### config.mk
export PLATFORM = asap7
export DESIGN_NAME = task_dispatcher_flat
export DESIGN_NICKNAME = d
export VERILOG_FILES = /design/src/rtl/dispatch_pkg.sv /design/src/rtl/task_dispatcher_if.sv /design/src/rtl/task_dispatcher_fifo.sv /design/src/rtl/task_dispatcher.sv /design/src/flat_wrapper.sv
export SDC_FILE = /design/constraint.sdc
export NUM_CORES = 1
export LEC_CHECK = 0
export ABC_AREA = 1
export CORE_MARGIN = 0.5
export CORE_UTILIZATION = 60
export CORNER = TC
export CTS_BUF_LIST = BUFx8_ASAP7_75t_R
export DETAILED_ROUTE_END_ITERATION = 6
export DONT_BUFFER_PORTS = 1
export GPL_TIMING_DRIVEN = 1
export PLACE_DENSITY = 0.78
export SYNTH_ARGS = -nofsm -noshare
export SYNTH_HDL_FRONTEND = slang
export SYNTH_SLANG_ARGS = --single-unit
### constraint.sdc
# times in ps, capacitances in fF
create_clock -name clk -period 376 [get_ports clk]
set_clock_uncertainty 5 [all_clocks]
set_input_delay 37.6 -clock clk [delete_from_list [all_inputs] [get_ports clk]]
set_output_delay 37.6 -clock clk [all_outputs]
set_load 0.5 [all_outputs]
### src/rtl/dispatch_pkg.sv
// Shared types for the task dispatcher: FSM state encodings and the core id type.
package dispatch_pkg;

  localparam logic [2:0] ST_IDLE    = 3'd0;
  localparam logic [2:0] ST_REQ     = 3'd1;
  localparam logic [2:0] ST_WAIT    = 3'd2;
  localparam logic [2:0] ST_LAUNCH  = 3'd3;
  localparam logic [2:0] ST_BACKOFF = 3'd4;

  typedef enum logic [2:0] {
    DS_IDLE    = 3'd0,
    DS_REQ     = 3'd1,
    DS_WAIT    = 3'd2,
    DS_LAUNCH  = 3'd3,
    DS_BACKOFF = 3'd4
  } dispatch_state_e;

  localparam int CORES_DEFAULT = 4;
  localparam int CIDW_DEFAULT  = $clog2(CORES_DEFAULT);

  typedef logic [CIDW_DEFAULT-1:0] core_id_t;

endpackage

### src/rtl/task_dispatcher_if.sv
// Bundle of task-queue, allocator and core-control signals around the dispatcher.
interface task_dispatcher_if
  import dispatch_pkg::*;
#(
  parameter int CORES      = 4,
  parameter int ADDR_WIDTH = 32
);
  localparam int CIDW = (CORES > 1) ? $clog2(CORES) : 1;

  // Task transfer happens on a rising edge where task_valid && task_ready;
  // task_addr must be stable while task_valid is high and not yet accepted.
  logic                  task_valid;
  logic [ADDR_WIDTH-1:0] task_addr;
  logic                  task_ready;
  logic                  core_request;
  logic                  core_valid;
  logic [CIDW-1:0]       core_id;
  logic                  core_release;
  logic [CIDW-1:0]       released_core_id;
  logic [CORES-1:0]      core_start;
  logic [ADDR_WIDTH-1:0] core_start_addr;
  logic [CORES-1:0]      core_done;
  logic [CORES-1:0]      busy_mask;
  logic                  err;
  dispatch_state_e       dbg_state;

  modport master (
    input  task_valid, task_addr, core_valid, core_id, core_done,
    output task_ready, core_request, core_release, released_core_id,
           core_start, core_start_addr, busy_mask, err, dbg_state
  );

  modport slave (
    output task_valid, task_addr, core_valid, core_id, core_done,
    input  task_ready, core_request, core_release, released_core_id,
           core_start, core_start_addr, busy_mask, err, dbg_state
  );

endinterface

### src/rtl/task_dispatcher_fifo.sv
// Power-of-two FIFO of task start addresses; head is the oldest entry.
module task_fifo #(
  parameter int DEPTH      = 4,
  parameter int ADDR_WIDTH = 32
) (
  input  logic                  clk,
  input  logic                  rst_n,
  input  logic                  push,
  input  logic                  pop,
  input  logic [ADDR_WIDTH-1:0] push_data,
  output logic                  full,
  output logic                  empty,
  output logic                  full_next,
  output logic [ADDR_WIDTH-1:0] head
);
  localparam int PW = $clog2(DEPTH);

  logic [ADDR_WIDTH-1:0] mem [DEPTH];
  logic [PW-1:0]         wr_ptr_q, rd_ptr_q;
  logic [PW:0]           count_q, count_d;

  always_comb begin
    count_d = count_q;
    case ({push, pop})
      2'b10:   count_d = count_q + 1'b1;
      2'b01:   count_d = count_q - 1'b1;
      default: count_d = count_q;
    endcase
  end

  always_ff @(posedge clk or negedge rst_n) begin
    if (!rst_n) begin
      wr_ptr_q <= '0;
      rd_ptr_q <= '0;
      count_q  <= '0;
    end else begin
      if (push) wr_ptr_q <= wr_ptr_q + 1'b1;
      if (pop)  rd_ptr_q <= rd_ptr_q + 1'b1;
      count_q <= count_d;
    end
  end

  // Storage needs no reset: count_q alone decides which entries are live.
  always_ff @(posedge clk) begin
    if (push) mem[wr_ptr_q] <= push_data;
  end

  assign full      = (count_q == (PW+1)'(DEPTH));
  assign empty     = (count_q == '0);
  assign full_next = (count_d == (PW+1)'(DEPTH));
  assign head      = mem[rd_ptr_q];

endmodule

### src/rtl/task_dispatcher.sv
// Pulls queued tasks, obtains a core from the allocator, launches it, and hands
// cores back to the allocator as they report completion.
module task_dispatcher
  import dispatch_pkg::*;
#(
  parameter int CORES      = 4,
  parameter int ADDR_WIDTH = 32,
  parameter int DEPTH      = 4,
  parameter int RETRY_GAP  = 8
) (
  input logic               clk,
  input logic               reset,
  task_dispatcher_if.master bus
);
  localparam int CIDW = (CORES > 1) ? $clog2(CORES) : 1;
  localparam int CW   = $clog2(RETRY_GAP + 1);
  // REQ and WAIT already account for two of the RETRY_GAP+2 cycles between requests.
  localparam logic [CW-1:0] BACKOFF_LOAD = CW'((RETRY_GAP > 2) ? RETRY_GAP - 2 : 0);

  logic [2:0]            state_q, state_d;
  logic [CW-1:0]         cnt_q, cnt_d;
  logic [CORES-1:0]      pending_q, pending_d;
  logic [CORES-1:0]      busy_q, busy_d;
  logic                  err_q, err_d;
  logic                  ready_q, req_q, rel_q;
  logic [CIDW-1:0]       rel_id_q;
  logic [CORES-1:0]      start_q;
  logic [ADDR_WIDTH-1:0] start_addr_q;

  logic                  push, pop;
  logic                  fifo_full, fifo_empty, fifo_full_next;
  logic [ADDR_WIDTH-1:0] fifo_head;

  logic [CORES-1:0]      merged, rel_onehot, grant_set;
  logic [CIDW-1:0]       rel_idx;
  logic                  rel_fire, spurious, bad_grant;

  assign push = bus.task_valid & ready_q & ~fifo_full;

  task_fifo #(
    .DEPTH      (DEPTH),
    .ADDR_WIDTH (ADDR_WIDTH)
  ) u_fifo (
    .clk       (clk),
    .rst_n     (reset),
    .push      (push),
    .pop       (pop),
    .push_data (bus.task_addr),
    .full      (fifo_full),
    .empty     (fifo_empty),
    .full_next (fifo_full_next),
    .head      (fifo_head)
  );

  // Completions are only honoured for cores that are running or already pending.
  always_comb begin
    merged     = pending_q | (bus.core_done & (busy_q | pending_q));
    rel_fire   = |merged;
    rel_onehot = merged & (~merged + 1'b1);
    rel_idx    = '0;
    for (int i = CORES - 1; i >= 0; i--) begin
      if (merged[i]) rel_idx = CIDW'(i);
    end
    // A done on the bit being released right now counts as a fresh completion.
    pending_d  = (merged & ~rel_onehot) | (bus.core_done & pending_q & rel_onehot);
    spurious   = |(bus.core_done & ~busy_q & ~pending_q);
  end

  always_comb begin
    state_d   = state_q;
    cnt_d     = cnt_q;
    grant_set = '0;
    bad_grant = 1'b0;
    pop       = 1'b0;
    case (state_q)
      ST_IDLE: begin
        if (!fifo_empty && !rel_fire) state_d = ST_REQ;
      end
      ST_REQ: state_d = ST_WAIT;
      ST_WAIT: begin
        if (bus.core_valid && !busy_q[bus.core_id]) begin
          grant_set = CORES'(1) << bus.core_id;
          state_d   = ST_LAUNCH;
        end else begin
          bad_grant = bus.core_valid;
          cnt_d     = BACKOFF_LOAD;
          state_d   = ST_BACKOFF;
        end
      end
      ST_LAUNCH: begin
        pop     = 1'b1;
        state_d = ST_IDLE;
      end
      ST_BACKOFF: begin
        if (cnt_q == '0) state_d = ST_IDLE;
        else             cnt_d   = cnt_q - 1'b1;
      end
      default: state_d = ST_IDLE;
    endcase
    busy_d = (busy_q & ~rel_onehot) | grant_set;
    err_d  = err_q | spurious | bad_grant | (|(pending_q & ~busy_q));
  end

  always_ff @(posedge clk or negedge reset) begin
    if (!reset) begin
      state_q      <= ST_IDLE;
      cnt_q        <= '0;
      pending_q    <= '0;
      busy_q       <= '0;
      err_q        <= 1'b0;
      ready_q      <= 1'b0;
      req_q        <= 1'b0;
      rel_q        <= 1'b0;
      rel_id_q     <= '0;
      start_q      <= '0;
      start_addr_q <= '0;
    end else begin
      state_q   <= state_d;
      cnt_q     <= cnt_d;
      pending_q <= pending_d;
      busy_q    <= busy_d;
      err_q     <= err_d;
      ready_q   <= ~fifo_full_next;
      req_q     <= (state_d == ST_REQ);
      rel_q     <= rel_fire;
      rel_id_q  <= rel_idx;
      start_q   <= grant_set;
      if (grant_set != '0) start_addr_q <= fifo_head;
    end
  end

  assign bus.task_ready       = ready_q;
  assign bus.core_request     = req_q;
  assign bus.core_release     = rel_q;
  assign bus.released_core_id = rel_id_q;
  assign bus.core_start       = start_q;
  assign bus.core_start_addr  = start_addr_q;
  assign bus.busy_mask        = busy_q;
  assign bus.err              = err_q;
  assign bus.dbg_state        = dispatch_state_e'(state_q);

endmodule

### src/flat_wrapper.sv
// flat-port wrapper written by rule: the top's interface ports become plain ports
module task_dispatcher_flat import dispatch_pkg::*;
#(
  parameter int CORES      = 4,
  parameter int ADDR_WIDTH = 32,
  parameter int DEPTH      = 4,
  parameter int RETRY_GAP  = 8
)
  (clk, reset, bus_task_valid, bus_task_addr, bus_core_valid, bus_core_id, bus_core_done, bus_task_ready, bus_core_request, bus_core_release, bus_released_core_id, bus_core_start, bus_core_start_addr, bus_busy_mask, bus_err, bus_dbg_state);
  task_dispatcher_if #(.CORES(CORES), .ADDR_WIDTH(ADDR_WIDTH)) bus_i ();
  input logic clk;
  input logic reset;
  input wire logic [$bits(bus_i.task_valid)-1:0] bus_task_valid;
  input wire logic [$bits(bus_i.task_addr)-1:0] bus_task_addr;
  input wire logic [$bits(bus_i.core_valid)-1:0] bus_core_valid;
  input wire logic [$bits(bus_i.core_id)-1:0] bus_core_id;
  input wire logic [$bits(bus_i.core_done)-1:0] bus_core_done;
  output wire logic [$bits(bus_i.task_ready)-1:0] bus_task_ready;
  output wire logic [$bits(bus_i.core_request)-1:0] bus_core_request;
  output wire logic [$bits(bus_i.core_release)-1:0] bus_core_release;
  output wire logic [$bits(bus_i.released_core_id)-1:0] bus_released_core_id;
  output wire logic [$bits(bus_i.core_start)-1:0] bus_core_start;
  output wire logic [$bits(bus_i.core_start_addr)-1:0] bus_core_start_addr;
  output wire logic [$bits(bus_i.busy_mask)-1:0] bus_busy_mask;
  output wire logic [$bits(bus_i.err)-1:0] bus_err;
  output wire logic [$bits(bus_i.dbg_state)-1:0] bus_dbg_state;
  assign bus_i.task_valid = bus_task_valid;
  assign bus_i.task_addr = bus_task_addr;
  assign bus_i.core_valid = bus_core_valid;
  assign bus_i.core_id = bus_core_id;
  assign bus_i.core_done = bus_core_done;
  assign bus_task_ready = bus_i.task_ready;
  assign bus_core_request = bus_i.core_request;
  assign bus_core_release = bus_i.core_release;
  assign bus_released_core_id = bus_i.released_core_id;
  assign bus_core_start = bus_i.core_start;
  assign bus_core_start_addr = bus_i.core_start_addr;
  assign bus_busy_mask = bus_i.busy_mask;
  assign bus_err = bus_i.err;
  assign bus_dbg_state = bus_i.dbg_state;
  task_dispatcher #(.CORES(CORES), .ADDR_WIDTH(ADDR_WIDTH), .DEPTH(DEPTH), .RETRY_GAP(RETRY_GAP)) u_core (.clk(clk), .reset(reset), .bus(bus_i));
endmodule
### asap7_excerpts/config.mk
# Some lines of asap7/config.mk
# The design's config.mk overrides what is set with ?=.
export DONT_USE_CELLS          = *x1p*_ASAP7* *xp*_ASAP7*
export DONT_USE_CELLS          += SDF* ICG*
export PLACE_DENSITY ?= 0.60
export MIN_ROUTING_LAYER       ?= M2
export MIN_CLK_ROUTING_LAYER   ?= M4
export MAX_ROUTING_LAYER       ?= M7
### asap7_excerpts/tech.lef
# Some lines of asap7/lef/asap7_tech_1x_201209.lef
LAYER M2
  TYPE ROUTING ;
  DIRECTION HORIZONTAL ;
  WIDTH 0.018 ;
  PITCH 0.045 0.036 ;
END M2
LAYER M3
  TYPE ROUTING ;
  DIRECTION VERTICAL ;
  PITCH 0.036 ;
  WIDTH 0.018 ;
END M3
LAYER M4
  TYPE ROUTING ;
  DIRECTION HORIZONTAL ;
  PITCH 0.048 ;
  WIDTH 0.024 ;
END M4
LAYER M5
  TYPE ROUTING ;
  DIRECTION VERTICAL ;
  PITCH 0.048 ;
  WIDTH 0.024 ;
END M5
LAYER M6
  TYPE ROUTING ;
  DIRECTION HORIZONTAL ;
  PITCH 0.064 ;
  WIDTH 0.032 ;
END M6
LAYER M7
  TYPE ROUTING ;
  DIRECTION VERTICAL ;
  PITCH 0.064 ;
  WIDTH 0.032 ;
  TYPE ROUTING ;
  DIRECTION VERTICAL ;
END M7
# Some lines of asap7/lef/asap7sc7p5t_28_R_1x_220121a.lef
SITE asap7sc7p5t
  CLASS CORE ;
  SIZE 0.054 BY 0.270 ;
END asap7sc7p5t
### asap7_excerpts/setRC.tcl
# Some lines of asap7/setRC.tcl
# Resistance in kohm and capacitance in fF, per um of wire. Final timing uses extracted values instead.
set_layer_rc -layer M2 -resistance 4.62311E-02 -capacitance 1.84542E-01
set_layer_rc -layer M3 -resistance 3.63251E-02 -capacitance 1.53955E-01
set_layer_rc -layer M4 -resistance 2.03083E-02 -capacitance 1.89434E-01
set_layer_rc -layer M5 -resistance 1.93005E-02 -capacitance 1.71593E-01
set_layer_rc -layer M6 -resistance 1.18619E-02 -capacitance 1.76146E-01
set_layer_rc -layer M7 -resistance 1.25311E-02 -capacitance 1.47030E-01
set_wire_rc -signal -resistance 3.23151E-02 -capacitance 1.73323E-01
set_wire_rc -clock -resistance 5.13971E-02 -capacitance 1.44549E-01
### asap7_excerpts/cells.lib
/* Parts of the Liberty data used for synthesis and timing (excerpt, values as in the source).
   Cells: for some kinds of gate, the type with the most total area after synthesis (run 1). Some
   cells of the worst setup path after layout (run 1) are included. Some of that path's arcs have
   their delay table, with only the index points near the path's slews and loads. Further tables are
   examples, with their first few index points only. Units and nominal conditions, the same in each
   file, are given once. Everything else is left out. */
/* asap7/lib/NLDM/asap7sc7p5t_AO_RVT_TT_nldm_211120.lib.gz */
library (asap7sc7p5t_AO_RVT_TT_nldm_211120) {
  delay_model : table_lookup;
  capacitive_load_unit (1,ff);
  leakage_power_unit : "1pW";
  time_unit : "1ps";
  voltage_unit : "1V";
  input_threshold_pct_fall : 50;
  input_threshold_pct_rise : 50;
  nom_temperature : 25;
  nom_voltage : 0.7;
  output_threshold_pct_fall : 50;
  output_threshold_pct_rise : 50;
  slew_lower_threshold_pct_fall : 10;
  slew_lower_threshold_pct_rise : 10;
  slew_upper_threshold_pct_fall : 90;
  slew_upper_threshold_pct_rise : 90;
  operating_conditions (PVT_0P7V_25C) {
    process : 1;
    temperature : 25;
    voltage : 0.7;
  }
  lu_table_template (delay_template_7x7_x1) {
    variable_1 : input_net_transition;
    variable_2 : total_output_net_capacitance;
  }
  cell (AO21x1_ASAP7_75t_R) {
    area : 0.08748;
    leakage_power () {
      value : 121.333;
    }
    pin (Y) {
      direction : output;
      function : "(A1 * A2) + (B)";
      max_capacitance : 46.08;
    }
    pin (A1) {
      direction : input;
      capacitance : 0.556025;
    }
    pin (A2) {
      direction : input;
      capacitance : 0.57002;
    }
    pin (B) {
      direction : input;
      capacitance : 0.570737;
    }
  }
  cell (AOI21x1_ASAP7_75t_R) {
    area : 0.11664;
    pin (Y) {
      direction : output;
      function : "(!A1 * !B) + (!A2 * !B)";
      max_capacitance : 23.04;
      timing () {
        related_pin : "A2";
        timing_sense : negative_unate;
        timing_type : combinational;
        cell_rise (delay_template_7x7_x1) {
          index_1 ("10, 20");
          index_2 ("2.88, 5.76, 11.52, 23.04");
          values ( \
            "20.0967, 31.2791, 53.5571, 98.0454", \
            "22.8172, 33.9947, 56.2696, 100.784" \
          );
        }
      }
    }
    pin (A1) {
      direction : input;
      capacitance : 1.11252;
    }
    pin (A2) {
      direction : input;
      capacitance : 0.963289;
    }
    pin (B) {
      direction : input;
      capacitance : 1.13437;
    }
  }
}
/* asap7/lib/NLDM/asap7sc7p5t_INVBUF_RVT_TT_nldm_220122.lib.gz */
library (asap7sc7p5t_INVBUF_RVT_TT_nldm_211120) {
  lu_table_template (delay_template_7x7_x1) {
    variable_1 : input_net_transition;
    variable_2 : total_output_net_capacitance;
  }
  cell (BUFx6f_ASAP7_75t_R) {
    area : 0.1458;
    pin (Y) {
      direction : output;
      function : "A";
      max_capacitance : 184.32;
      timing () {
        related_pin : "A";
        timing_sense : positive_unate;
        timing_type : combinational;
        cell_rise (delay_template_7x7_x1) {
          index_1 ("10, 20, 40");
          index_2 ("23.04, 46.08, 92.16");
          values ( \
            "31.0416, 46.5694, 77.4367", \
            "34.3126, 49.7557, 80.5637", \
            "39.4574, 54.9336, 85.8037" \
          );
        }
      }
    }
    pin (A) {
      direction : input;
      capacitance : 1.20287;
    }
  }
  cell (INVx2_ASAP7_75t_R) {
    area : 0.05832;
    pin (Y) {
      direction : output;
      function : "!A";
      max_capacitance : 92.16;
      timing () {
        related_pin : "A";
        timing_sense : negative_unate;
        timing_type : combinational;
        cell_fall (delay_template_7x7_x1) {
          index_1 ("20, 40, 80");
          index_2 ("1.44, 2.88, 5.76");
          values ( \
            "9.59509, 12.9774, 18.1067", \
            "12.5998, 17.2747, 24.2315", \
            "16.4394, 22.9061, 32.6405" \
          );
        }
      }
    }
    pin (A) {
      direction : input;
      capacitance : 1.19281;
    }
  }
}
/* asap7/lib/NLDM/asap7sc7p5t_SEQ_RVT_TT_nldm_220123.lib */
library (asap7sc7p5t_SEQ_RVT_TT_nldm_220123) {
  lu_table_template (delay_template_7x7) {
    variable_1 : input_net_transition;
    variable_2 : total_output_net_capacitance;
  }
  power_lut_template (passive_power_template_7x1) {
    variable_1 : input_transition_time;
  }
  cell (DFFASRHQNx1_ASAP7_75t_R) {
    area : 0.37908;
    pin (QN) {
      direction : output;
      function : "IQN";
      max_capacitance : 46.08;
      timing () {
        related_pin : "CLK";
        timing_sense : non_unate;
        timing_type : rising_edge;
        cell_fall (delay_template_7x7) {
          index_1 ("10, 20, 40");
          index_2 ("2.88, 5.76");
          values ( \
            "68.9454, 82.3745", \
            "72.3062, 85.7377", \
            "77.9739, 91.4094" \
          );
        }
      }
    }
    pin (CLK) {
      direction : input;
      capacitance : 0.462899;
    }
    pin (D) {
      direction : input;
      capacitance : 0.561679;
    }
    pin (RESETN) {
      direction : input;
      capacitance : 0.73979;
    }
    pin (SETN) {
      direction : input;
      capacitance : 1.07945;
    }
    ff (IQN,IQNN) {
      clear : "!SETN";
      clocked_on : "CLK";
      next_state : "!D";
      preset : "!RESETN";
    }
  }
  cell (DFFHQNx1_ASAP7_75t_R) {
    area : 0.2916;
    leakage_power () {
      value : 229.737;
    }
    pin (QN) {
      direction : output;
      function : "IQN";
      max_capacitance : 46.08;
    }
    pin (CLK) {
      direction : input;
      capacitance : 0.474736;
      internal_power () {
        when : "(!D * !QN)";
        fall_power (passive_power_template_7x1) {
          index_1 ("5, 10");
          values ( \
            "0.573837, 0.570405" \
          );
        }
      }
    }
    pin (D) {
      direction : input;
      capacitance : 0.558822;
    }
    ff (IQN,IQNN) {
      clocked_on : "CLK";
      next_state : "!D";
    }
  }
}
/* asap7/lib/NLDM/asap7sc7p5t_SIMPLE_RVT_TT_nldm_211120.lib.gz */
library (asap7sc7p5t_SIMPLE_RVT_TT_nldm_211120) {
  lu_table_template (delay_template_7x7_x1) {
    variable_1 : input_net_transition;
    variable_2 : total_output_net_capacitance;
  }
  cell (NAND2x2_ASAP7_75t_R) {
    area : 0.1458;
    pin (Y) {
      direction : output;
      function : "(!A) + (!B)";
      max_capacitance : 92.16;
      timing () {
        related_pin : "B";
        timing_sense : negative_unate;
        timing_type : combinational;
        cell_rise (delay_template_7x7_x1) {
          index_1 ("40, 80");
          index_2 ("2.88, 5.76");
          values ( \
            "22.6464, 30.0821", \
            "30.8978, 40.9095" \
          );
        }
      }
    }
    pin (A) {
      direction : input;
      capacitance : 1.92205;
    }
    pin (B) {
      direction : input;
      capacitance : 2.03952;
    }
  }
  cell (NOR2x1_ASAP7_75t_R) {
    area : 0.08748;
    leakage_power () {
      value : 82.0628;
    }
    pin (Y) {
      direction : output;
      function : "(!A * !B)";
      max_capacitance : 46.08;
    }
    pin (A) {
      direction : input;
      capacitance : 1.00136;
    }
    pin (B) {
      direction : input;
      capacitance : 1.01718;
    }
  }
  cell (NOR2x2_ASAP7_75t_R) {
    area : 0.1458;
    pin (Y) {
      direction : output;
      function : "(!A * !B)";
      max_capacitance : 92.16;
      timing () {
        related_pin : "B";
        timing_sense : negative_unate;
        timing_type : combinational;
        cell_rise (delay_template_7x7_x1) {
          index_1 ("20, 40, 80");
          index_2 ("1.44, 2.88");
          values ( \
            "12.4282, 16.01", \
            "15.8227, 20.4957", \
            "20.1114, 26.5314" \
          );
        }
      }
    }
    pin (A) {
      direction : input;
      capacitance : 1.93079;
    }
    pin (B) {
      direction : input;
      capacitance : 2.05083;
    }
  }
}
Yosys cells after proc, flatten, opt, wreduce, memory -nomap -nowiden
Memory sizes are Yosys's and may differ from the RTL's. A register that Yosys moved wholly into a read port is not among the register bits.
Cells that the tools add are included.
{"block": "word_totals", "register_bits": 32, "latch_bits": 0, "mem_bits_rw": 128, "mem_bits_ro": 0, "out_inout_bits": 49, "elab_cells": 93, "memories": 1}
{"memory": "u_core.u_fifo.mem", "depth": 4, "word_bits": 32, "read_ports": 1, "rd_clocked_by_memory_dff": 1, "write_ports": 1, "line": "task_dispatcher_fifo.sv:18", "source": "logic [ADDR_WIDTH-1:0] mem [DEPTH];"}
{"block": "classes", "addsub": 6, "multipliers": 0, "n_div": 0, "magnitude_cmp": 1, "n_eq_ne": 11, "shift": 1, "mux": 21, "n_bitwise": 24, "n_reduce_logical": 15}
{"cell": "$and A4 B4 Y4", "n": 9}
{"cell": "$mux W4", "n": 4}
{"cell": "$not A4 Y4", "n": 4}
{"cell": "$or A4 B4 Y4", "n": 4}
{"cell": "$pmux W3 S4", "n": 1}
{"cell": "$reduce_or A4 Y1", "n": 3}
{"cell": "$eq A3 B3 Y1 const B", "n": 3}
{"cell": "$mux W3", "n": 3}
{"cell": "$mux W2", "n": 4}
{"cell": "$pmux W4 S2", "n": 1}
{"cell": "$eq A3 B1 Y1 const B", "n": 2}
{"cell": "$eq A3 B2 Y1 const B", "n": 2}
{"cell": "$logic_not A3 Y1", "n": 2}
{"cell": "$mux W1", "n": 6}
{"cell": "$pmux W3 S2", "n": 1}
{"cell": "$add A2 B1 Y2 const B", "n": 2}
{"cell": "$add A4 B1 Y4 const B", "n": 1}
{"cell": "$logic_not A1 Y1", "n": 4}
{"cell": "$logic_not A4 Y1", "n": 1}
{"cell": "$ne A2 B2 Y1 const B", "n": 2}
{"cell": "$reduce_bool A4 Y1", "n": 1}
{"cell": "$shl A1 B2 Y4 const A", "n": 1}
{"cell": "$sub A4 B1 Y4 const B", "n": 1}
{"cell": "$add A3 B1 Y3 const B", "n": 1}
{"cell": "11 further kinds", "n": 16}

Logic depth before layout (Yosys ltp)
Gate-level depths: netlist (run 1).
{"block": "logic_depth", "ltp_word": 9, "depth_mapped": 10}

By module
From an unflattened synthesis (run 1), not the netlist that was laid out.
{"block": "unflattened", "hier_cells": 925, "hier_area_um2": 129.281}
{"mod": "task_fifo", "n_inst": 1, "cells_each": 643, "area_each_um2": 86.182, "seq_area_each_um2": 39.978}
{"mod": "task_dispatcher", "n_inst": 1, "cells_each": 282, "area_each_um2": 43.098, "seq_area_each_um2": 21.608}

Least setup slack after synthesis (run 1)
OpenSTA, ideal clock, no wires.
{"block": "synth_timing", "path_type": "register -> register", "from": "register u_core.state_q[2], in the netlist u_core.bus.dbg_state[2]", "to": "register u_core.start_addr_q[10], in the netlist u_core.bus.core_start_addr[10] (read register of u_core.u_fifo.mem)", "setup_ps": 26.9, "arrival_ps": 260.7, "t_required_ps": 344.1, "path_slack_ps": 83.4, "path_stages_with_launch": 9, "path_buffers": 2, "period_less_slack_ps": 292.6, "path_cell_list": "DFFASRHQNx1 -> INVx2 -> NOR2x1 -> AND3x1 -> NAND2x1 -> BUFx3 -> BUFx2 -> AO21x1 -> OAI21x1"}
{"block": "synth_via", "elab_chain_len": 3}
{"item": "start, declared", "line": "task_dispatcher.sv:20", "source": "logic [2:0] state_q, state_d;"}
{"item": "start signal, assigned", "line": "task_dispatcher.sv:118", "source": "state_q <= state_d;"}
{"item": "$eq A3 B2 Y1", "line": "task_dispatcher.sv:75", "source": "case (state_q)"}
{"item": "$mux W4", "line": "task_dispatcher.sv:75"}
{"item": "$reduce_bool A4 Y1", "line": "task_dispatcher.sv:128", "source": "if (grant_set != '0) start_addr_q <= fifo_head;"}
{"item": "end, declared", "line": "task_dispatcher.sv:28", "source": "logic [ADDR_WIDTH-1:0] start_addr_q;"}
No other way between the ends.
A chain may end at the register's enable or synchronous reset.

Worst setup path after layout (run 1)
{"block": "layout_timing", "from": "register u_core.u_fifo.count_q[1]", "to": "memory u_core.u_fifo.mem[2][23]"}
{"block": "layout_via", "elab_chain_len": 5}
{"item": "start, declared", "line": "task_dispatcher_fifo.sv:20", "source": "logic [PW:0] count_q, count_d;"}
{"item": "start signal, assigned", "line": "task_dispatcher_fifo.sv:39", "source": "count_q <= count_d;"}
{"item": "$eq A3 B3 Y1", "line": "task_dispatcher_fifo.sv:48", "source": "assign full = (count_q == (PW+1)'(DEPTH));"}
{"item": "$not A1 Y1", "line": "task_dispatcher.sv:38", "source": "assign push = bus.task_valid & ready_q & ~fifo_full;"}
{"item": "$and A1 B1 Y1", "line": "task_dispatcher.sv:38"}
{"item": "$mux W1", "line": "task_dispatcher_fifo.sv:45", "source": "if (push) mem[wr_ptr_q] <= push_data;"}
{"item": "$mux W1 (implied by the code)", "line": "task_dispatcher_fifo.sv:45"}
{"item": "end, declared", "line": "task_dispatcher_fifo.sv:18"}
No other way between the ends.

The excerpt's cells in the synthesized netlist (run 1)
{"cell": "DFFHQNx1", "n": 128, "total_area_um2": 37.325}
{"cell": "AO21x1", "n": 299, "total_area_um2": 26.157}
{"cell": "DFFASRHQNx1", "n": 64, "total_area_um2": 24.261}
{"cell": "NOR2x1", "n": 141, "total_area_um2": 12.335}
{"cell": "BUFx6f", "n": 15, "total_area_um2": 2.187}
{"cell": "AOI21x1", "n": 4, "total_area_um2": 0.467}
{"cell": "NAND2x2", "n": 2, "total_area_um2": 0.292}
{"cell": "NOR2x2", "n": 2, "total_area_um2": 0.292}
{"cell": "INVx2", "n": 2, "total_area_um2": 0.117}
{"cell": "other types (18)", "n": 221, "total_area_um2": 18.575}
{"cell": "total", "n": 878, "total_area_um2": 122.005}

Slew, load and delay along the final worst setup path (run 1)
With extracted wires. A load is pins plus wire; the timer also models wire resistance, so a delay can differ from the table's value at that load.
{"block": "layout_launch", "path_type": "register -> register", "launch_clk_at_ps": 62.7}
{"cell": "DFFASRHQNx1", "arc": "CLK->QN", "edges": "rise->fall", "wire_delay_in_ps": 0.0, "input_slew_ps": 18.6, "fanout": 4, "output_load_fF": 5.15, "arc_delay_ps": 82.2, "t_out_ps": 144.9}
{"cell": "NAND2x2", "arc": "B->Y", "edges": "fall->rise", "wire_delay_in_ps": 0.3, "input_slew_ps": 54.9, "fanout": 4, "output_load_fF": 4.58, "arc_delay_ps": 30.6, "t_out_ps": 175.9}
{"cell": "INVx2", "arc": "A->Y", "edges": "rise->fall", "wire_delay_in_ps": 0.1, "input_slew_ps": 35.5, "fanout": 2, "output_load_fF": 2.27, "arc_delay_ps": 14.4, "t_out_ps": 190.3}
{"cell": "AOI21x1", "arc": "A2->Y", "edges": "fall->rise", "wire_delay_in_ps": 0.2, "input_slew_ps": 16.3, "fanout": 5, "output_load_fF": 7.28, "arc_delay_ps": 38.5, "t_out_ps": 229.0}
{"cell": "NAND2x2", "arc": "B->Y", "edges": "rise->fall", "wire_delay_in_ps": 0.9, "input_slew_ps": 71.4, "fanout": 2, "output_load_fF": 4.23, "arc_delay_ps": 24.2, "t_out_ps": 254.1}
{"cell": "NOR2x2", "arc": "B->Y", "edges": "fall->rise", "wire_delay_in_ps": 0.2, "input_slew_ps": 30.7, "fanout": 1, "output_load_fF": 1.26, "arc_delay_ps": 13.7, "t_out_ps": 268.1}
{"cell": "BUFx6f", "arc": "A->Y", "edges": "rise->rise", "wire_delay_in_ps": 0.1, "input_slew_ps": 15.8, "fanout": 64, "output_load_fF": 61.84, "arc_delay_ps": 47.9, "t_out_ps": 316.1}
{"cell": "NOR2x1", "arc": "B->Y", "edges": "rise->fall", "wire_delay_in_ps": 23.1, "input_slew_ps": 126.7, "fanout": 1, "output_load_fF": 0.70, "arc_delay_ps": 23.9, "t_out_ps": 363.0}
{"cell": "AO21x1", "arc": "B->Y", "edges": "fall->fall", "wire_delay_in_ps": 0.1, "input_slew_ps": 26.4, "fanout": 1, "output_load_fF": 0.67, "arc_delay_ps": 25.8, "t_out_ps": 388.9}
{"cell": "BUFx2", "arc": "A->Y", "edges": "fall->fall", "wire_delay_in_ps": 0.0, "input_slew_ps": 12.1, "fanout": 1, "output_load_fF": 0.79, "arc_delay_ps": 19.5, "t_out_ps": 408.4}
{"block": "layout_path_end", "arrival_ps": 408.5, "t_required_ps": 431.5, "path_slack_ps": 23.0}

==> results by group, run 1 <==
Critical path
  – Critical-path maximum fanout: 64
  – Worst setup path class: reg -> reg
  – Crit. End Element: flop
  – CP arrival: 409 ps
  – Crit path buffers/inverters: 3
  – Reg2Reg Setup Slack: 23 ps
  – Crit path max-delay cell type: DFFASRHQNx1
  – CP delay by family, top: simple AND/OR/NAND/NOR gates
  – Startpoint types: flop
  – Req. time, crit path: between 400 and 500 ps
  – Max incr delay on CP: 82 ps
  – Cell mode on critical path: NAND2x2
  – Worst-path cell chain: NAND2x2 > INVx2 > AOI21x1 > NAND2x2 > NOR2x2 > BUFx6f > NOR2x1 > AO21x1 > BUFx2

Logic synthesis
  – Post-synthesis xor/xnor area fraction: 0.920%
  – Async S/R FF share, synth: about a third
  – FF+latch count, synth: 192
  – Mapped cell area: between 100 and 150 um^2
  – Cell count after synthesis: 878
  – Adder-Cell Fraction of Synth Area: 0%
  – Sequential fraction of the synthesis area: about half
  – Unique masters post-synth: 27
  – Main synth FF type: DFFHQNx1
  – Simple-Gate Fraction of Synth Area: ~15%
  – Ys Warns: 1
  – Fraction of the mapped netlist area in compound gates: 26.6%
  – Largest family of logic cells by synthesized area: compound AO/OA/AOI/OAI gates
  – Avg Cell Area, Syn: 0.139 um^2

Run
  – Max cap viols: 0

Final layout
  – Ratio of cells with drive above 1 in the final layout: between 10% and 20%
  – FILL cells: 1011
  – Multi-input logic area: 51.7 um^2
  – Inserted Diodes: 0
  – Final core occ: between 60 and 70%
  – Nets: around 1100
  – Layout overhead on the synthesized area: 12.5%
  – Design area: ~140 um^2
  – Sequential standard cell area: approximately 62 um^2

STA
  – Final min period: 353 ps
  – Final setup margin: 23.0 ps
  – Final setup fails: 0
  – RSZ-0062 raised after global routing: false
  – Max-slew headroom: 47.0%
  – Final Hold Fails: 0
  – Slew @ Worst Pin: roughly 170 ps
  – FMAX: 2830 MHz
  – Period utilization: 93.9%
  – TNS Setup: 0 ps
  – Slew Limit Fails: 0

Clock tree
  – Max H-tree Level: 4
  – Hold_buf cts: 112
  – CTS max path bufs: 2
  – TritonCTS Buffers: 17
  – Clock slew at reported path FFs: 19 ps
  – Root Buffer: BUFx8
  – CTS tree: done
  – Clk Latency, worst-skew pair: around 65 ps
  – Clk sinks: 192
  – Post-CTS setup buffers: 0

Routing
  – Via Count: between 7000 and 8000
  – DRC Markers: 0
  – Final ANT Viol Nets: 0
  – Post-DR wirelength/cell: approximately 1.9 um
  – Vias/cell: 6.92
  – Total wire length: 2130 um
  – DR pass1 iterations: 4
  – Drt initial violations: 208

Floorplan
  – Starting Density: 61.2%
  – Io pins: 91
  – DIE HEIGHT: 15.3 um
  – Die Footprint: 233 um^2
  – Area of the core region: 199 um^2
  – DIE WIDTH: between 15 and 20 um
  – Core Rows: 52

Run status
  – Status: finished clean

Global route
  – Grt total ovfl: 0
  – GRT Total Usage: 11.7%
  – First-pass GRT wire length: 3520 um
  – Number of global-route vias before repair: 7506
  – Largest net degree at the start of global routing: 65

Power
  – Peak supply drop: roughly 6.3 mV
  – Power, Total: 2890 uW
  – Leak: 0.0994 uW
  – PD cells: 21000 nW/um^2

Placement
  – DP Wirelength: roughly 1300 um
  – DP Worst Slack: 52.6 ps
  – Cell area after placement: about 120 um^2
  – RD Place Congestion: ~0.55
  – IO Port Bufs: 0

Worst hold path
  – Hold Path Class: in -> reg
-- cells in the final DEF, fill, tap and decap left out, types with 3 or more instances in the layout --
master	n
NAND2x1	17
BUFx3	8
OR3x1	3
XOR2x2	7
DFFHQNx1	128
AND3x1	8
BUFx8	19
AND2x2	6
NOR2x1	141
BUFx2	111
AO21x1	299
INVx1	73
BUFx6f	8
OAI21x1	42
DFFASRHQNx1	64
OA21x2	4
INVx4	4
AOI21x1	4
NAND3x1	10
INVx3	4
INVx2	5
TIEHIx1	64
-- through the flow --
stage | hold slack [ps] | cells
3_3_place_gp | 12.9 | 1006
4_1_cts | 3.16 | 1150
6_report | 4.80 | 1150
5_1_grt | 3.49 | 1150
3_5_place_dp | 12.3 | 1006
2_1_floorplan | 11.4 | 941
-- worst register-to-register path, stage delays in order (launching register included) --
cell	delay, ps
DFFASRHQNx1	82
NAND2x2	31
INVx2	14
AOI21x1	39
NAND2x2	25
NOR2x2	14
BUFx6f	48
NOR2x1	47
AO21x1	26
BUFx2	20
-- report_power, final --
| part | total (uW) | internal [uW] | switching, uW |
|---|---|---|---|
| registers | 1300 | 1090 | 213 |
| clock network | 394 | 178 | 216 |
| logic | 1190 | 622 | 568 |
| total | 2890 | 1890 | 997 |
-- synthesized netlist by cell type (7+ instances only) --
cell | instances | area [um^2]
AO21x1 | 299 | 26.2
NOR2x1 | 141 | 12.3
DFFHQNx1 | 128 | 37.3
INVx1 | 73 | 3.19
DFFASRHQNx1 | 64 | 24.3
OAI21x1 | 42 | 4.90
BUFx2 | 27 | 1.97
NAND2x1 | 17 | 1.49
BUFx6f | 15 | 2.19
BUFx3 | 14 | 1.22
NAND3x1 | 10 | 1.60
AND3x1 | 8 | 0.700
XOR2x2 | 7 | 1.12
-- layer usage --
metal / track usage [%] / routed length, um
M3: 24.3 / 1060
M4: 2.17 / 187
M6: 0 / 0
M2: 28.1 / 840
M5: 2.41 / 37
M7: 0 / 0
-- logic make-up after synthesis --
logic type / after synthesis
AO/OA/AOI/OAI: 353
flip-flops: 192
XOR/XNOR: 7
buffers and inverters: 131
other: 1
AND/OR/NAND/NOR: 194
-- flip-flops by register name, indices dropped and copies added, names as in the netlist, 3 cells and up --
signal                      flops
u_core.cnt_q                    4
u_core.bus.core_start_addr     32
u_core.bus.busy_mask            4
u_core.bus.core_start           4
u_core.pending_q                4
u_core.u_fifo.mem             128
u_core.u_fifo.count_q           3
u_core.bus.dbg_state            3
-- cell type report --
cell class	count	area share, %
tie	64	2.04
tap	104	2.21
inverter	75	2.43
clock buffer	18	2.29
timing repair buffer	129	7.53
sequential	192	44.9
multi-input combinational	554	37.7
clock inverter	14	0.967
-- final timing paths --
path,start,endpoint,depth (start not counted)
setup / recovery,u_core.u_fifo.count_q[1]$_DFF_PN0_,u_core.u_fifo.mem[2][23]$_DFFE_PP_,9
hold / removal,bus_core_done[2],u_core.bus.released_core_id[1]$_DFF_PN0_,4
setup reg to reg,u_core.u_fifo.count_q[1]$_DFF_PN0_,u_core.u_fifo.mem[2][23]$_DFFE_PP_,9
hold reg to reg,u_core.bus.core_start_addr[30]$_DFFE_PN0P_,u_core.bus.core_start_addr[30]$_DFFE_PN0P_,1
max in group asynchronous,reset,u_core.bus.core_start_addr[4]$_DFFE_PN0P_,4
min in group asynchronous,reset,u_core.bus.core_start_addr[29]$_DFFE_PN0P_,3
Note: power is estimated with default switching activity, not from simulation.
==> run 2, diff against run 1 <==
REMOVE_ABC_BUFFERS = 1   (was unset)
==> results by group, run 2 (synthesis results as in run 1) <==
Power
  – Comb pwr share: 41.4% (+0.2 points)
  – Switching share of power: 34.7% (+0.18 points)
  – Seq pwr share: 45.2% (about the same)
  – Peak supply drop: 7.88 mV (+26%)
  – Sw Pwr: 1000 uW (+0.41%)
  – Int Pwr: 1880 uW (-0.39%)
  – PD cells: 21000 nW/um^2 (-0.26%)
  – Clock power frac: 13.4% (-0.3 points)
  – Leak: 0.0998 uW (+0.40%)

Placement
  – Cell area after placement: 125 um^2 (+0.21%)
  – DP Worst Slack: 61.4 ps (+8.82 ps)
  – RD Place Congestion: 0.530 (-3.0%)
  – DP Wirelength: 1300 um (+0.62%)
  – IO Port Bufs: 0 (unchanged)

Critical path
  – Cell mode on critical path: NAND2x2
  – Startpoint types: flop
  – Crit path max-delay cell type: DFFASRHQNx1
  – CP arrival: 387 ps (-21 ps)
  – Worst-path cell chain: NAND2x2 > INVx2 > AOI21x1 > NAND2x2 > NOR2x2 > BUFx6f > NOR2x1 > AO21x1 > BUFx2
  – Crit path buffers/inverters: 3 (unchanged)
  – Max incr delay on CP: 82 ps (about the same)
  – Worst setup path class: reg -> reg
  – Critical-path maximum fanout: 32 (-50%)
  – CP delay by family, top: simple AND/OR/NAND/NOR gates
  – Crit. End Element: flop
  – Req. time, crit path: 431 ps (about the same)

Routing
  – DRC Markers: 0 (unchanged)
  – Drt initial violations: 217 (+4.3%)
  – Vias/cell: 6.96 (+0.59%)
  – DR pass1 iterations: 4 (unchanged)
  – Post-DR wirelength/cell: 1.87 um (+0.87%)
  – Final ANT Viol Nets: 0 (unchanged)
  – Via Count: 8030 (+0.94%)
  – Total wire length: 2160 um (+1.2%)

Final layout
  – Design area: 137 um^2 (+0.15%)
  – Layout overhead on the synthesized area: 12.7%
  – Commonest cells after routing, fill and taps aside: AO21x1 (299), NOR2x1 (141), DFFHQNx1 (128)
  – Inserted Diodes: 0 (unchanged)
  – Most common cell after layout, fill and taps aside: AO21x1
  – Multi-input logic area: 51.7 um^2 (unchanged)
  – Nets: 1079 (+0.37%)
  – Ratio of cells with drive above 1 in the final layout: 18.3% (+0.50 points)
  – FILL cells: 1018 (+0.69%)
  – Sequential standard cell area: 61.6 um^2 (unchanged)
  – Largest Register: u_core.u_fifo.mem
  – Max reg flops: 128 (unchanged)

Global route
  – First-pass GRT wire length: 3500 um (-0.71%)
  – Number of global-route vias before repair: 7481 (-0.33%)
  – Grt total ovfl: 0 (unchanged)
  – GRT M2 Usage: 28.5% (+0.37 points)
  – GRT busiest layer: M2
  – M4 usage: 3.25% (+1.1 points)
  – GRT Total Usage: 11.7% (about the same)
  – Largest net degree at the start of global routing: 65 (unchanged)
  – M3 Use GR: 23.3% (-1.0 points)

Floorplan
  – Io pins: 91 (unchanged)
  – DIE HEIGHT: 15.3 um (unchanged)
  – Die Footprint: 233 um^2 (unchanged)
  – DIE WIDTH: 15.3 um (unchanged)
  – Starting Density: 61.2% (unchanged)
  – Core Rows: 52 (unchanged)
  – Area of the core region: 199 um^2 (unchanged)

STA
  – Final setup margin: 44.3 ps (+21.3 ps)
  – Max-slew headroom: 47.4% (+0.48 points)
  – FMAX: 3010 MHz (+6.4%)
  – Slew @ Worst Pin: 168 ps (-1.52 ps)
  – Final min period: 332 ps (-21.3 ps)
  – Period utilization: 88.2% (-5.7 points)
  – Final Hold Fails: 0 (unchanged)
  – RSZ-0062 raised after global routing: false
  – Final setup fails: 0 (unchanged)
  – Slew Limit Fails: 0 (unchanged)
  – Hold WS: 2.58 ps (-2.23 ps)

Clock tree
  – Clk sinks: 192 (unchanged)
  – TritonCTS Buffers: 17 (unchanged)
  – CTS tree: done
  – Clock slew at reported path FFs: 20 ps (about the same)
  – Root Buffer: BUFx8
  – Clk Latency, worst-skew pair: 66 ps (about the same)
  – CTS max path bufs: 2 (unchanged)
  – Max H-tree Level: 4 (unchanged)

Worst hold path
  – Hold Path Class: in -> reg

Run
  – Max cap viols: 0 (unchanged)

Run status
  – Status: finished clean
## run 2: metrics by stage
stage | power, uW | util [%] | TNS, ps | std cells
after floorplan | 2270 | - | -6585 | 885
after global placement | 2410 | 62.6 | 0 | 1009
after detailed placement | 2420 | 62.6 | 0 | 1009
after CTS | 2880 | 68.9 | 0 | 1153
after global routing | 2980 | 68.9 | 0 | 1154
final | 2890 | 68.9 | 0 | 1154
## run 2: power by group through the flow
stage               logic [uW]  registers (uW)  clock network, uW
finish                    1190            1300                388
global route              1260            1320                405
CTS                       1190            1300                389
detailed placement        1100            1320                  0
global placement          1080            1320                  0
floorplan                  939            1330                  0
## run 2: worst reg2reg max path: stages, from the launching register on
cell	delay, ps
DFFASRHQNx1	82
NAND2x2	32
INVx2	15
AOI21x1	22
NAND2x2	19
NOR2x2	39
BUFx6f	49
NOR2x1	24
AO21x1	24
BUFx2	19
## run 2: repair_timing
action | CTS | global route
setup buffers | 0 | 0
hold endpoints to repair | 205 | 5
hold buffers | 112 | 1
## run 2: worst paths after layout
path,endpoint,from,depth (start not counted),slack (ps)
hold / removal,u_core.bus.core_start[0]$_DFF_PN0_,bus_core_id[1],3,3
hold reg to reg,u_core.cnt_q[3]$_DFFE_PN0P_,u_core.cnt_q[3]$_DFFE_PN0P_,1,51
setup / recovery,u_core.u_fifo.mem[0][28]$_DFFE_PP_,u_core.u_fifo.count_q[1]$_DFF_PN0_,9,44
min in group asynchronous,u_core.pending_q[3]$_DFF_PN0_,reset,4,17
setup reg to reg,u_core.u_fifo.mem[0][28]$_DFFE_PP_,u_core.u_fifo.count_q[1]$_DFF_PN0_,9,44
max in group asynchronous,u_core.bus.core_start_addr[2]$_DFFE_PN0P_,reset,5,242
## run 2: cell type report
| cell class | count | share of cell area [%] |
|---|---|---|
| tie | 64 | 2.04 |
| inverter | 75 | 2.43 |
| sequential | 192 | 44.8 |
| clock inverter | 15 | 0.997 |
| clock buffer | 17 | 2.16 |
| timing repair buffer | 133 | 7.76 |
| multi-input combinational | 554 | 37.6 |
| tap | 104 | 2.21 |
## run 2: metal layers
metal  up-vias  routed length (um)  share of wire [%]
M7           -                   0                  0
M6           0                   0                  0
M5           0                  39                1.8
M4          60                 239                 11
M3         474                1050                 49
M2        4345                 829                 38
M1        3151                   -                  -
